### src/rtl/maze_player_ctrl.sv
// Maze player controller: debounces four direction buttons, queries the wall ROM
// for the target cell, moves the player and flags arrival at the goal cell.
module maze_player_ctrl #(
    parameter int X_BITS    = 4,
    parameter int Y_BITS    = 4,
    parameter int GRID_W    = 16,
    parameter int GRID_H    = 16,
    parameter int START_X   = 0,
    parameter int START_Y   = 0,
    parameter int GOAL_X    = 15,
    parameter int GOAL_Y    = 15,
    parameter int DB_CYCLES = 50000,
    parameter int DB_W      = 16
) (
    input  logic              clk,
    input  logic              rst,
    input  logic              btn_up,
    input  logic              btn_down,
    input  logic              btn_left,
    input  logic              btn_right,
    output logic              wall_rd,
    output logic [X_BITS-1:0] wall_x,
    output logic [Y_BITS-1:0] wall_y,
    input  logic              wall_hit,
    output logic [X_BITS-1:0] pos_x,
    output logic [Y_BITS-1:0] pos_y,
    output logic              move,
    output logic              win,
    output logic              busy
);
    localparam logic [1:0] S_IDLE   = 2'd0;
    localparam logic [1:0] S_QUERY  = 2'd1;
    localparam logic [1:0] S_CHECK  = 2'd2;
    localparam logic [1:0] S_COMMIT = 2'd3;

    // bit order: [0]=up [1]=down [2]=left [3]=right (also the priority order)
    logic [3:0] btn_raw;
    assign btn_raw = {btn_right, btn_left, btn_down, btn_up};

    logic [3:0]      sync1_q, sync2_q, db_lvl_q, db_lvl_d, db_prev_q, req;
    logic [DB_W-1:0] db_cnt_q [4];
    logic [DB_W-1:0] db_cnt_d [4];

    logic [1:0]        state_q, state_d;
    logic [X_BITS-1:0] tgt_x_q, tgt_x_d, wall_x_q, wall_x_d, pos_x_q, pos_x_d, nxt_x;
    logic [Y_BITS-1:0] tgt_y_q, tgt_y_d, wall_y_q, wall_y_d, pos_y_q, pos_y_d, nxt_y;
    logic              wall_rd_q, wall_rd_d, move_q, move_d, win_q, win_d, busy_q, busy_d;
    logic              go_ok;

    // Level flips only after DB_CYCLES consecutive disagreeing cycles.
    always_comb begin
        for (int i = 0; i < 4; i++) begin
            db_lvl_d[i] = db_lvl_q[i];
            db_cnt_d[i] = '0;
            if (sync2_q[i] != db_lvl_q[i]) begin
                if (db_cnt_q[i] == DB_W'(DB_CYCLES - 1)) db_lvl_d[i] = sync2_q[i];
                else                                     db_cnt_d[i] = db_cnt_q[i] + 1'b1;
            end
        end
    end

    assign req = db_lvl_q & ~db_prev_q;

    always_comb begin
        state_d   = state_q;
        tgt_x_d   = tgt_x_q;
        tgt_y_d   = tgt_y_q;
        wall_rd_d = 1'b0;
        wall_x_d  = wall_x_q;
        wall_y_d  = wall_y_q;
        pos_x_d   = pos_x_q;
        pos_y_d   = pos_y_q;
        move_d    = 1'b0;
        win_d     = win_q;
        busy_d    = 1'b0;
        go_ok     = 1'b1;
        nxt_x     = pos_x_q;
        nxt_y     = pos_y_q;
        case (state_q)
            S_IDLE: begin
                if (req != 4'b0 && !win_q) begin
                    if (req[0]) begin
                        if (pos_y_q == '0) go_ok = 1'b0;
                        else               nxt_y = pos_y_q - 1'b1;
                    end else if (req[1]) begin
                        if (pos_y_q == Y_BITS'(GRID_H - 1)) go_ok = 1'b0;
                        else                                nxt_y = pos_y_q + 1'b1;
                    end else if (req[2]) begin
                        if (pos_x_q == '0) go_ok = 1'b0;
                        else               nxt_x = pos_x_q - 1'b1;
                    end else begin
                        if (pos_x_q == X_BITS'(GRID_W - 1)) go_ok = 1'b0;
                        else                                nxt_x = pos_x_q + 1'b1;
                    end
                    if (go_ok) begin
                        tgt_x_d   = nxt_x;
                        tgt_y_d   = nxt_y;
                        wall_rd_d = 1'b1;
                        wall_x_d  = nxt_x;
                        wall_y_d  = nxt_y;
                        busy_d    = 1'b1;
                        state_d   = S_QUERY;
                    end
                end
            end
            S_QUERY: begin
                busy_d  = 1'b1;
                state_d = S_CHECK;
            end
            S_CHECK: begin
                // wall_hit is valid here, one cycle after the ROM strobe
                if (wall_hit) begin
                    state_d = S_IDLE;
                end else begin
                    pos_x_d = tgt_x_q;
                    pos_y_d = tgt_y_q;
                    move_d  = 1'b1;
                    if (tgt_x_q == X_BITS'(GOAL_X) && tgt_y_q == Y_BITS'(GOAL_Y)) win_d = 1'b1;
                    state_d = S_COMMIT;
                end
            end
            default: state_d = S_IDLE;
        endcase
    end

    always_ff @(posedge clk) begin
        if (!rst) begin
            sync1_q   <= '0;
            sync2_q   <= '0;
            db_lvl_q  <= '0;
            db_prev_q <= '0;
            for (int i = 0; i < 4; i++) db_cnt_q[i] <= '0;
            state_q   <= S_IDLE;
            tgt_x_q   <= '0;
            tgt_y_q   <= '0;
            wall_rd_q <= 1'b0;
            wall_x_q  <= '0;
            wall_y_q  <= '0;
            pos_x_q   <= X_BITS'(START_X);
            pos_y_q   <= Y_BITS'(START_Y);
            move_q    <= 1'b0;
            win_q     <= 1'b0;
            busy_q    <= 1'b0;
        end else begin
            sync1_q   <= btn_raw;
            sync2_q   <= sync1_q;
            db_lvl_q  <= db_lvl_d;
            db_prev_q <= db_lvl_q;
            for (int i = 0; i < 4; i++) db_cnt_q[i] <= db_cnt_d[i];
            state_q   <= state_d;
            tgt_x_q   <= tgt_x_d;
            tgt_y_q   <= tgt_y_d;
            wall_rd_q <= wall_rd_d;
            wall_x_q  <= wall_x_d;
            wall_y_q  <= wall_y_d;
            pos_x_q   <= pos_x_d;
            pos_y_q   <= pos_y_d;
            move_q    <= move_d;
            win_q     <= win_d;
            busy_q    <= busy_d;
        end
    end

    assign wall_rd = wall_rd_q;
    assign wall_x  = wall_x_q;
    assign wall_y  = wall_y_q;
    assign pos_x   = pos_x_q;
    assign pos_y   = pos_y_q;
    assign move    = move_q;
    assign win     = win_q;
    assign busy    = busy_q;
endmodule
### config.mk
export PLATFORM = ihp-sg13g2
export DESIGN_NAME = maze_player_ctrl
export DESIGN_NICKNAME = d
export VERILOG_FILES = /design/src/rtl/maze_player_ctrl.sv
export SDC_FILE = /design/constraint.sdc
export NUM_CORES = 1
export LEC_CHECK = 0
export CAP_MARGIN = 20
export CELL_PAD_IN_SITES_DETAIL_PLACEMENT = 2
export CELL_PAD_IN_SITES_GLOBAL_PLACEMENT = 2
export CORE_MARGIN = 20
export CORE_UTILIZATION = 46
export CTS_BUF_LIST = sg13g2_buf_16
export CTS_CLUSTER_SIZE = 6
export DETAILED_ROUTE_END_ITERATION = 12
export DONT_BUFFER_PORTS = 1
export PLACE_DENSITY_LB_ADDON = 0.05
export SLEW_MARGIN = 10
export SYNTH_ARGS = -nofsm -noshare
export SYNTH_HDL_FRONTEND = slang
export SYNTH_SLANG_ARGS = --single-unit
### constraint.sdc
create_clock -name clk -period 2.6 [get_ports clk]
set_input_delay 0.13 -clock clk [delete_from_list [all_inputs] [get_ports clk]]
set_output_delay 0.13 -clock clk [all_outputs]
set_load 0.01 [all_outputs]
Yosys cells after proc, flatten, opt, wreduce, memory -nomap -nowiden:

Memory sizes are Yosys's and may differ from the RTL's.
Index checks and enable logic that the tools add are counted.

* memories kept: 1
* memory bits (writable): 64
* logic and storage cells: 105
* register bits: 38
* output and inout bits: 20

Memory list
* db_cnt_q: words 4, width 16, rd ports 4, clocked after Yosys merged registers in 0, wr ports 4, RTL line 41 `logic [DB_W-1:0] db_cnt_q [4];`

* equality and inequality tests: 16
* add/subtract/negate cells: 8
* bitwise logic cells: 7
* reduce and logical (&&, ||, !) cells: 17
* mux-type cells: 40

Operators by type and width (number)
* two-way mux 16 bit: 12
* adder 16 x 1 -> 16 bit, second input constant: 4
* equality test 16 bit, second input constant: 4
* two-way mux 4 bit: 9
* equality test 4 bit, second input constant: 4
* AND reduction 2 bit: 8
* two-way mux 1 bit: 14
* adder 4 x 1 -> 4 bit, second input constant: 2
* zero test 4 bit: 2
* subtractor 4 x 1 -> 4 bit, second input constant: 2
* two-way mux 2 bit: 3
* one-hot mux 2 bit (3 select lines): 1
* AND reduction 3 bit: 2
* AND 4 bit: 1
* inequality test 1 bit: 4
* inequality test 2 bit, second input constant: 2
* inverter 4 bit: 1
* OR 1 bit: 4
* nonzero test 4 bit: 1
* equality test 2 x 1 -> 1 bit, second input constant: 1
* equality test 2 bit, second input constant: 1
* logical AND 1 bit: 2
* zero test 2 bit: 1
* one-hot mux 1 bit (2 select lines): 1
* other kinds (2): 2

Logic depth before layout (Yosys ltp):

Gate-level depths: netlist of run 1.

* word-level depth: 10
* depth in mapped cells: 9

Worst setup path before layout of run 1:

Ideal clock, no wire load.

* kind: reg-to-reg
* start point: reg pos_y_q[0], in the netlist pos_y[0]
* end point: reg wall_x_q[1], in the netlist wall_x[1]
* arrival time: 1.037 ns
* path slack: 1.442 ns
* setup time: 0.122 ns
* buffers on the path: 3
* data required time: 2.478 ns
* clock period less this slack: 1.158 ns
* cell stages (with the launch flop): 9
* cells stage by stage: dfrbpq_1 > buf_1 > or2_1 > nor4_1 > or4_1 > a221oi_1 > buf_4 > buf_8 > mux2_1

* cells in the longest elaborated chain, start to end: 7
* elaborated cells on any way between the ends: 9

Ends and longest elaborated chain
* start, declared: RTL line 46 `logic [Y_BITS-1:0] tgt_y_q, tgt_y_d, wall_y_q, wall_y_d, pos_y_q, pos_y_d, nxt_y;`
* start signal, assigned: RTL line 140 `pos_y_q <= Y_BITS'(START_Y);`
* start signal, assigned: RTL line 157 `pos_y_q <= pos_y_d;`
* equality test 4 bit: RTL line 86 `if (pos_y_q == Y_BITS'(GRID_H - 1)) go_ok = 1'b0;`
* two-way mux 1 bit: RTL line 86
* two-way mux 1 bit: RTL line 85 `end else if (req[1]) begin`
* two-way mux 1 bit (*): RTL line 82 `if (req[0]) begin`
* two-way mux 1 bit (*): RTL line 81 `if (req != 4'b0 && !win_q) begin`
* two-way mux 1 bit (*): RTL line 79 `case (state_q)`
* AND reduction 3 bit (no source line) (*)
* end signal, assigned: RTL line 154 `wall_x_q <= wall_x_d;`
* end, declared: RTL line 45 `logic [X_BITS-1:0] tgt_x_q, tgt_x_d, wall_x_q, wall_x_d, pos_x_q, pos_x_d, nxt_x;`

Mark *: on every way between the ends. The rest lies on a longest branch, timed or not. The select of a mux whose other input is x is not followed.
A chain may end at the register's enable or synchronous reset.

Worst setup path in the final report of run 1:

* start point: reg pos_y_q[0], in the netlist pos_y[0]
* end point: reg wall_y_q[1], in the netlist wall_y[1]

* cells in the longest elaborated chain, start to end: 7
* elaborated cells on any way between the ends: 15

Ends and longest elaborated chain
* equality test 4 bit: RTL line 86
* two-way mux 1 bit: RTL line 86
* two-way mux 1 bit: RTL line 85
* two-way mux 1 bit: RTL line 82
* two-way mux 1 bit: RTL line 81
* two-way mux 1 bit: RTL line 79
* AND reduction 3 bit (no source line)
* end signal, assigned: RTL line 155 `wall_y_q <= wall_y_d;`
* end, declared: RTL line 46

Parallel ways exist; a longest one is shown, timed or not. The select of a mux whose other input is x is not followed.

==> results of run 1 <==
## power breakdown
part | switching [mW] | internal, mW
Sequential | 0.00299 | 2.13
Combinational | 0.0249 | 0.00961
Clock | 0.464 | 0.955
## worst reg2reg max path, stage delays in order (launching register included)
cell and delay, ns:
dfrbpq_1 0.18, buf_1 0.16, or2_1 0.12, nor4_1 0.05, or4_1 0.18, a221oi_1 0.26, buf_1 0.21, buf_1 0.19
or2_1 0.11, and3_1 0.11
## through the flow
step | power [mW] | hold slack [ns] | std cells
final | 3.59 | 0.0147 | 646
after global routing | 3.68 | 0.0140 | 646
after CTS | 3.62 | 0.00770 | 646
after detailed placement | 2.18 | 0.223 | 613
after global placement | 2.18 | 0.223 | 613
after floorplan | 2.18 | 0.221 | 624
## logic make-up (layout without fill, tap and decap cells)
logic type | count (synthesis) | after routing | synth area share
XOR/XNOR | 65 | 65 | 0.103
multiplexers | 12 | 12 | 0.0238
flip-flops | 102 | 102 | 0.545
other | 1 | 102 | 0.000792
buffers and inverters | 44 | 66 | 0.0362
AND/OR/NAND/NOR | 267 | 267 | 0.256
AO/OA/AOI/OAI | 32 | 32 | 0.0346
## cells in the mapped netlist (all sizes together)
| master | number |
|---|---|
| dfrbpq | 102 |
| nor2 | 80 |
| nand2 | 47 |
| xor2 | 35 |
| and2 | 34 |
| xnor2 | 30 |
| nand3 | 27 |
| buf | 24 |
| inv | 20 |
| nand4 | 16 |
| nor3 | 16 |
| nand2b | 13 |
| a21oi | 12 |
| mux2 | 12 |
| o21ai | 12 |
| nor4 | 8 |
| nor2b | 7 |
| or2 | 6 |
| and3 | 5 |
| a21o | 3 |
| a22oi | 3 |
| a221oi | 2 |
| and4 | 2 |
| nand3b | 2 |
| or3 | 2 |
| or4 | 2 |
| tiehi | 1 |
## metal layers
metal / part of all wire / wire, um / track usage / up-vias
Metal3: 0.36 / 5500 / 0.0866 / 16
Metal5: 0 / 0 / 0 / -
Metal2: 0.63 / 9590 / 0.186 / 1581
Metal4: 0.0062 / 94 / 0 / 0
Metal1: - / - / - / 1939
## final timing paths
check	endpoint	slack (ns)	cells past startpoint
setup / recovery	wall_y[1]	0.92	9
hold / removal	pos_x[2]	0.01	1
setup reg to reg	wall_y[1]	0.92	9
hold reg to reg	sync2_q[3]	0.26	1
## final cells by class
cell class | instances | area (um^2)
multi-input combinational | 376 | 3820
clock buffer | 17 | 771
clock inverter | 10 | 54.4
tie | 102 | 740
sequential | 102 | 5000
inverter | 20 | 109
fill | 1171 | 8450
timing repair buffer | 19 | 192
## what timing repair did
action | in CTS | in global routing
setup buffers | 0 | 0
endpoints found under the hold margin | 4 | 0
hold buffers | 6 | 0
==> flow_summary.yaml, run 1 <==
cells_and_area:
  syn2layout_area_growth_pct: 16.7
  largest_register: "db_cnt_q"
  final_util: 0.558
  diodes: 0
  fin_nets: 645
  largest_register_ffs: 64
  drive_gt1_frac: 0.0449
  fin_area_um2: 10700
  final_cell_mix: "dfrbpq_1, tiehi, nor2_1, nand2_1, xor2_1"
run_status:
  violations: "fanout limit"
  outcome: "finished, violations left"
flow_run:
  maxCapViolations: 0
critical_path:
  crit_chain: "buf_1, or2_1, nor4_1, or4_1, a221oi_1, buf_1, buf_1, or2_1, and3_1"
  worstSetupEndpointType: "flip-flop"
  crit_fanout: 8
  cp_common_cell: "buf_1"
  crit_start: "pos_y[0]"
  cpPeakStageDelay_ns: 0.26
  crit_family: "simple AND/OR/NAND/NOR gates"
  start_kind: "flip-flop"
  required_ns: 2.70
  crit_slowest_cell: "a221oi_1"
  path_class: "reg2reg"
  cp.arrival_ns: 1.78
  path_buf_inv: 3
  worstReg2RegStart: "pos_y[0]"
clock_network:
  clockBufferDepth: 2
  path_clk_slew_ns: 0.03
  cts.sinks: 102
  clk_latency_ns: 0.22
  htree_levels: 4
  cts_resized: 0
  cts_made_buffers: 17
  clockRootBuffer: "buf_16"
  cts_tree: "done"
die:
  die_h_um: 181
  core_area_um2: 19100
  boundaryPins: 27
  dieArea_um2: 32800
  rows: 36
  die_x_um: 181
  start_util: 0.479
  tap_cells: 0
timing:
  fanout_violations: 1
  fin_setup_tns_ns: 0
  worst_pin_slew_ns: 0.390
  finalCritPeriodShare: 0.645
  drv_slew: 0
  fmax_mhz: 596
  finalCriticalPeriod_ns: 1.68
  setup_viol: 0
  slew_headroom: 0.844
  rsz0062_at_grt: "false"
  hold_viol_final: 0
  finalClockSkew_ns: 0.0109
  layout_setup_ws_ns: 0.923
placed_design:
  pre_cts_slack_ns: 0.934
  postPlaceCellArea_um2: 9770
  gp_congestion: 0.482
  port_buffers: 0
  hpwlAfterDp_mm: 11.0
routing:
  drc: 0
  antenna_left: 0
  wire_per_inst_um: 23.5
  routed_via_density: 5.47
  drt-total-wl_mm: 15.2
  firstDrtPassIters: 4
  dr.first_iter.drc_count: 157
  vias: 3536
synthesis:
  netlist_top_cells_area: "dfrbpq_1, nor2_1, xor2_1, xnor2_1, nand2_1"
  netlist_area_um2: 9160
  yosysSeqAreaShare: 0.545
  postSynthCellCount: 523
  synth-seq-cells: 102
  yosysUniqueCellTypes: 34
  synth.top_cell.area_share: 0.545
  avgSynthCellArea_um2: 17.5
  synth_top_area_cell: "dfrbpq_1"
  yosysWarnings: 1
grt:
  grt_start_max_net_pins: 48
  grt_pass1_wl_mm: 25.0
  antenna_found_initial: 0
  overflow: 0
  grt_usage: 0.0652
  grt_pass1_vias: 3973
min_path:
  min_from: "rst"
  hp-class: "in2reg"
power_and_ir_drop:
  p_leak_nw: 560
  power.density_nw_per_um2: 336
  ir_worst_vdd_mv: 4.37
Power figures use the tool's default switching activity.
==> inputs of run 2 (changes only) <==
--- a/config.mk
+++ b/config.mk
@@ -9,7 +9,7 @@
 export CELL_PAD_IN_SITES_DETAIL_PLACEMENT = 2
 export CELL_PAD_IN_SITES_GLOBAL_PLACEMENT = 2
 export CORE_MARGIN = 20
-export CORE_UTILIZATION = 46
+export CORE_UTILIZATION = 39
 export CTS_BUF_LIST = sg13g2_buf_16
 export CTS_CLUSTER_SIZE = 6
 export DETAILED_ROUTE_END_ITERATION = 12
==> constraint.sdc (replaced) <==
create_clock -name clk -period 1.45 [get_ports clk]
set_input_delay 0.0725 -clock clk [delete_from_list [all_inputs] [get_ports clk]]
set_output_delay 0.0725 -clock clk [all_outputs]
set_load 0.01 [all_outputs]
==> flow_summary.yaml, run 2 (synthesis gave the netlist of run 1 again) <==
run_status:
  outcome: "finished, violations left"
  violations: "fanout limit"
timing:
  fanout_violations: 1
  finalCriticalPeriod_ns: 1.31
  drv_slew: 0
  worst_pin_slew_ns: 0.370
  rsz0062_at_grt: "false"
  finalClockSkew_ns: 0.00348
  fmax_mhz: 764
  setup_viol: 0
  slew_headroom: 0.852
  finalCritPeriodShare: 0.903
  fin_setup_tns_ns: 0
  hold_viol_final: 0
routing:
  metal3_length_mm: 6.43
  vias: 3639
  routed_via_density: 5.33
  drt-total-wl_mm: 16.3
  wl_metal2_mm: 9.73
  wire_per_inst_um: 23.8
  firstDrtPassIters: 4
  dr_wl_metal4_um: 120
  antenna_left: 0
  drc: 0
  dr.first_iter.drc_count: 148
critical_path:
  worstReg2RegStart: "db_cnt_q[2][0]"
  required_ns: 1.54
  worstSetupEndpointType: "flip-flop"
  crit_fanout: 5
  rr_worst_depth: 6
  cpPeakStageDelay_ns: 0.28
  start_kind: "flip-flop"
  crit_start: "db_cnt_q[2][0]"
  r2r_slack_ns: 0.14
  reg2reg_to: "db_cnt_q[2][15]"
  crit_slowest_cell: "or4_1"
  cp.arrival_ns: 1.40
  crit_chain: "nand4_1, or4_1, nor3_2, nand3_1, xor2_1, nor2_1"
  path_class: "reg2reg"
die:
  rows: 39
  tap_cells: 0
  core_area_um2: 22500
  boundaryPins: 27
  start_util: 0.407
  die_x_um: 193
  die_h_um: 193
  dieArea_um2: 37300
power_and_ir_drop:
  power_frac_seq: 0.593
  p_sw_frac: 0.139
  switchingPower_mw: 0.899
  internal_power_mw: 5.56
  p_leak_nw: 751
  comb_power_share: 0.013
  clkPwrFrac: 0.394
  power.density_nw_per_um2: 587
  ir_worst_vdd_mv: 9.91
cells_and_area:
  fin_nets: 682
  largest_register: "db_cnt_q"
  fin_cells: 683
  diodes: 0
  drive_gt1_frac: 0.0498
  seq_area_um2: 5000
  largest_register_ffs: 64
  fillers: 1438
  syn2layout_area_growth_pct: 20.2
  final_cell_mix: "dfrbpq_1, tiehi, nor2_1, nand2_1, buf_1"
  multi_input_area_um2: 3820
placed_design:
  hpwlAfterDp_mm: 11.4
  dp.cells: 635
  gp_congestion: 0.467
  port_buffers: 0
grt:
  grt_pass1_vias: 4027
  grt_start_max_net_pins: 19
  antenna_found_initial: 0
  overflow: 0
  grt_usage: 0.0615
  grt_pass1_wl_mm: 26.1
clock_network:
  path_clk_slew_ns: 0.03
  cts_made_buffers: 17
  cts_tree: "done"
  cts.sinks: 102
  clk_latency_ns: 0.22
  cts_resized: 0
  clockRootBuffer: "buf_16"
  clockBufferDepth: 2
  htree_levels: 4
flow_run:
  maxCapViolations: 0
min_path:
  min_to: "db_cnt_q[0][0]"
  hp-class: "in2reg"
  min_from: "rst"
  min_path_cells: 2
-- run 2: changes by cell type in the layout (fill, tap and decap cells not counted) --
cell | previous run | this run
buf_2 | 0 | 5
dlygate4sd3_1 | 6 | 11
buf_1 | 13 | 40
-- run 2: critical path, delay by kind of cell (launching register included) --
kind | cells | cell delay, ns
xor+xnor | 1 | 0.13
flops | 1 | 0.23
simple gates | 5 | 0.83
-- run 2: how the worst max path moves through the flow --
| stage | slack (ns) | cells past startpoint | end |
|---|---|---|---|
| 2_1_floorplan | 0.29 | 8 | wall_x[1] |
| 4_1_cts | 0.01 | 6 | wall_y[1] |
| 3_5_place_dp | 0.03 | 6 | wall_y[1] |
| 6_report | 0.14 | 6 | db_cnt_q[2][15] |
| 5_1_grt | 0.02 | 7 | db_cnt_q[0][4] |
| 3_3_place_gp | 0.06 | 7 | wall_y[1] |
-- run 2: power groups by stage --
stage	logic, mW	clock network (mW)	registers (mW)
3_5_place_dp	0.0471	0	3.86
6_report	0.0861	2.55	3.83
4_1_cts	0.0770	2.61	3.83
2_1_floorplan	0.0506	0	3.86
3_3_place_gp	0.0466	0	3.86
5_1_grt	0.100	2.71	3.83
-- run 2: through the flow --
stage	util	cell area [um^2]	hold WS [ns]	worst slack (ns)	total power [mW]
floorplan	-	9890	0.164	0.292	3.91
global placement	0.441	9930	0.166	0.0611	3.91
detailed placement	0.441	9930	0.167	0.0330	3.91
CTS	0.486	10900	0.0441	0.0140	6.52
global route	0.489	11000	0.0605	0.0240	6.64
finish	0.489	11000	0.0379	0.141	6.46
-- run 2: layer usage --
layer   global-route usage  share of wire  up-vias
Metal1                   -              -     2013
Metal2               0.167           0.60     1605
Metal3              0.0882           0.39       21
Metal4                   0         0.0074        0
Metal5                   0              0        -
-- run 2: what timing repair did --
action,CTS,global route
endpoints found under the hold margin,16,0
setup endpoints to repair,0,9
setup buffers,0,5
hold buffers,11,0
-- run 2: cell type report --
| type | count | area share |
|---|---|---|
| clock buffers | 17 | 0.0700 |
| clock inverters | 10 | 0.00494 |
| inverters | 20 | 0.00989 |
| multi-input cells | 376 | 0.347 |
| flip-flops and latches | 102 | 0.454 |
| tie cells | 102 | 0.0672 |
| repair buffers | 56 | 0.0468 |
==> inputs of run 3 (changes only) <==
--- a/config.mk
+++ b/config.mk
@@ -14,7 +14,7 @@
 export CTS_CLUSTER_SIZE = 6
 export DETAILED_ROUTE_END_ITERATION = 12
 export DONT_BUFFER_PORTS = 1
-export PLACE_DENSITY_LB_ADDON = 0.05
+export PLACE_DENSITY_LB_ADDON = 0.1
 export SLEW_MARGIN = 10
 export SYNTH_ARGS = -nofsm -noshare
 export SYNTH_HDL_FRONTEND = slang
==> constraint.sdc (replaced) <==
create_clock -name clk -period 1.45 [get_ports clk]
set_input_delay 0.0725 -clock clk [delete_from_list [all_inputs] [get_ports clk]]
set_output_delay 0.0725 -clock clk [all_outputs]
set_load 0.02 [all_outputs]
==> flow_summary.yaml, run 3 (synthesis gave the netlist of run 1 again) <==
run_status:
  outcome: "finished, violations left"
  violations: "fanout limit"
clock_network:
  path_clk_slew_ns: 0.03
  cts_tree: "done"
  cts.sinks: 102
  clockBufferDepth: 2
  htree_levels: 4
  cts_made_buffers: 17
  clockRootBuffer: "buf_16"
  clk_latency_ns: 0.22
critical_path:
  cpPeakStageDelay_ns: 0.29
  path_class: "reg2reg"
  crit_fanout: 5
  worstSetupEndpointType: "flip-flop"
  start_kind: "flip-flop"
  required_ns: 1.54
  crit_family: "simple AND/OR/NAND/NOR gates"
  crit_slowest_cell: "or4_1"
  cp.arrival_ns: 1.39
  crit_chain: "nand4_1, or4_1, nor3_2, nand3_1, xor2_1, nor2_1"
  path_buf_inv: 0
cells_and_area:
  fin_nets: 674
  drive_gt1_frac: 0.0489
  largest_register: "db_cnt_q"
  final_util: 0.487
  final_cell_mix: "dfrbpq_1, tiehi, nor2_1, nand2_1, xor2_1"
  fin_area_um2: 11000
  fillers: 1447
  syn2layout_area_growth_pct: 19.7
  largest_register_ffs: 64
  diodes: 0
placed_design:
  postPlaceCellArea_um2: 9900
  port_buffers: 0
  gp_congestion: 0.475
  hpwlAfterDp_mm: 11.4
timing:
  finalCritPeriodShare: 0.893
  holdWs_ns: 0.0310
  drv_slew: 0
  worst_pin_slew_ns: 0.356
  finalClockSkew_ns: 0.00436
  slew_headroom: 0.858
  setup_viol: 0
  hold_viol_final: 0
  fin_setup_tns_ns: 0
  fanout_violations: 1
  finalCriticalPeriod_ns: 1.30
  rsz0062_at_grt: "false"
  fmax_mhz: 772
die:
  die_h_um: 193
  core_area_um2: 22500
  start_util: 0.407
  rows: 39
  tap_cells: 0
  dieArea_um2: 37300
  boundaryPins: 27
  die_x_um: 193
flow_run:
  maxCapViolations: 0
routing:
  dr_wl_metal4_um: 49
  dr.first_iter.drc_count: 128
  drt-total-wl_mm: 15.9
  antenna_left: 0
  routed_via_density: 5.36
  drc: 0
  wire_per_inst_um: 23.5
  metal3_length_mm: 6.15
  vias: 3617
  firstDrtPassIters: 4
  wl_metal2_mm: 9.68
grt:
  antenna_found_initial: 0
  grt_pass1_vias: 4002
  grt_usage: 0.0603
  grt_pass1_wl_mm: 26.0
  grt_start_max_net_pins: 27
  overflow: 0
power_and_ir_drop:
  power.density_nw_per_um2: 591
  p_leak_nw: 753
  p_total_mw: 6.47
  ir_worst_vdd_mv: 8.63
min_path:
  hp-class: "in2reg"
[run 3: layer usage]
metal,part of all wire,track usage,vias up
Metal5,0.00063,0,-
Metal1,-,-,1994
Metal3,0.39,0.0835,16
Metal2,0.61,0.167,1605
Metal4,0.0031,0,2
[run 3: what timing repair did]
item / 4_1_cts / 5_1_grt
hold buffers: 11 / 0
setup endpoints to repair: 0 / 9
hold endpoints to repair: 30 / 0
resized for setup: 0 / 1
setup buffers: 0 / 1
[run 3: where the power goes]
group | switching [mW] | internal [mW]
clock | 0.846 | 1.71
combinational | 0.0572 | 0.0279
sequential | 0.00545 | 3.83
[run 3: cell type report]
| cell class | count | area (um^2) | share of cell area |
|---|---|---|---|
| clock buffers | 17 | 771 | 0.0703 |
| inverters | 20 | 109 | 0.00993 |
| multi-input cells | 376 | 3820 | 0.349 |
| flip-flops and latches | 102 | 5000 | 0.456 |
| repair buffers | 48 | 466 | 0.0425 |
| clock inverters | 10 | 54.4 | 0.00497 |
| tie cells | 102 | 740 | 0.0675 |
[run 3: metrics by stage]
stage / setup slack (ns) / cells
2_1_floorplan: 0.244 / 624
3_3_place_gp: 0.173 / 630
3_5_place_dp: 0.127 / 630
4_1_cts: 0.0799 / 668
5_1_grt: 0.0344 / 675
6_report: 0.155 / 675
[run 3: final timing paths]
check | startpoint | endpoint | slack [ns] | cells past startpoint
hold reg to reg | sync1_q[1] | sync2_q[1] | 0.26 | 1
setup reg to reg | db_cnt_q[2][0] | db_cnt_q[2][15] | 0.15 | 6
setup / recovery | db_cnt_q[2][0] | db_cnt_q[2][15] | 0.15 | 6
hold / removal | rst | db_cnt_q[0][0] | 0.03 | 2
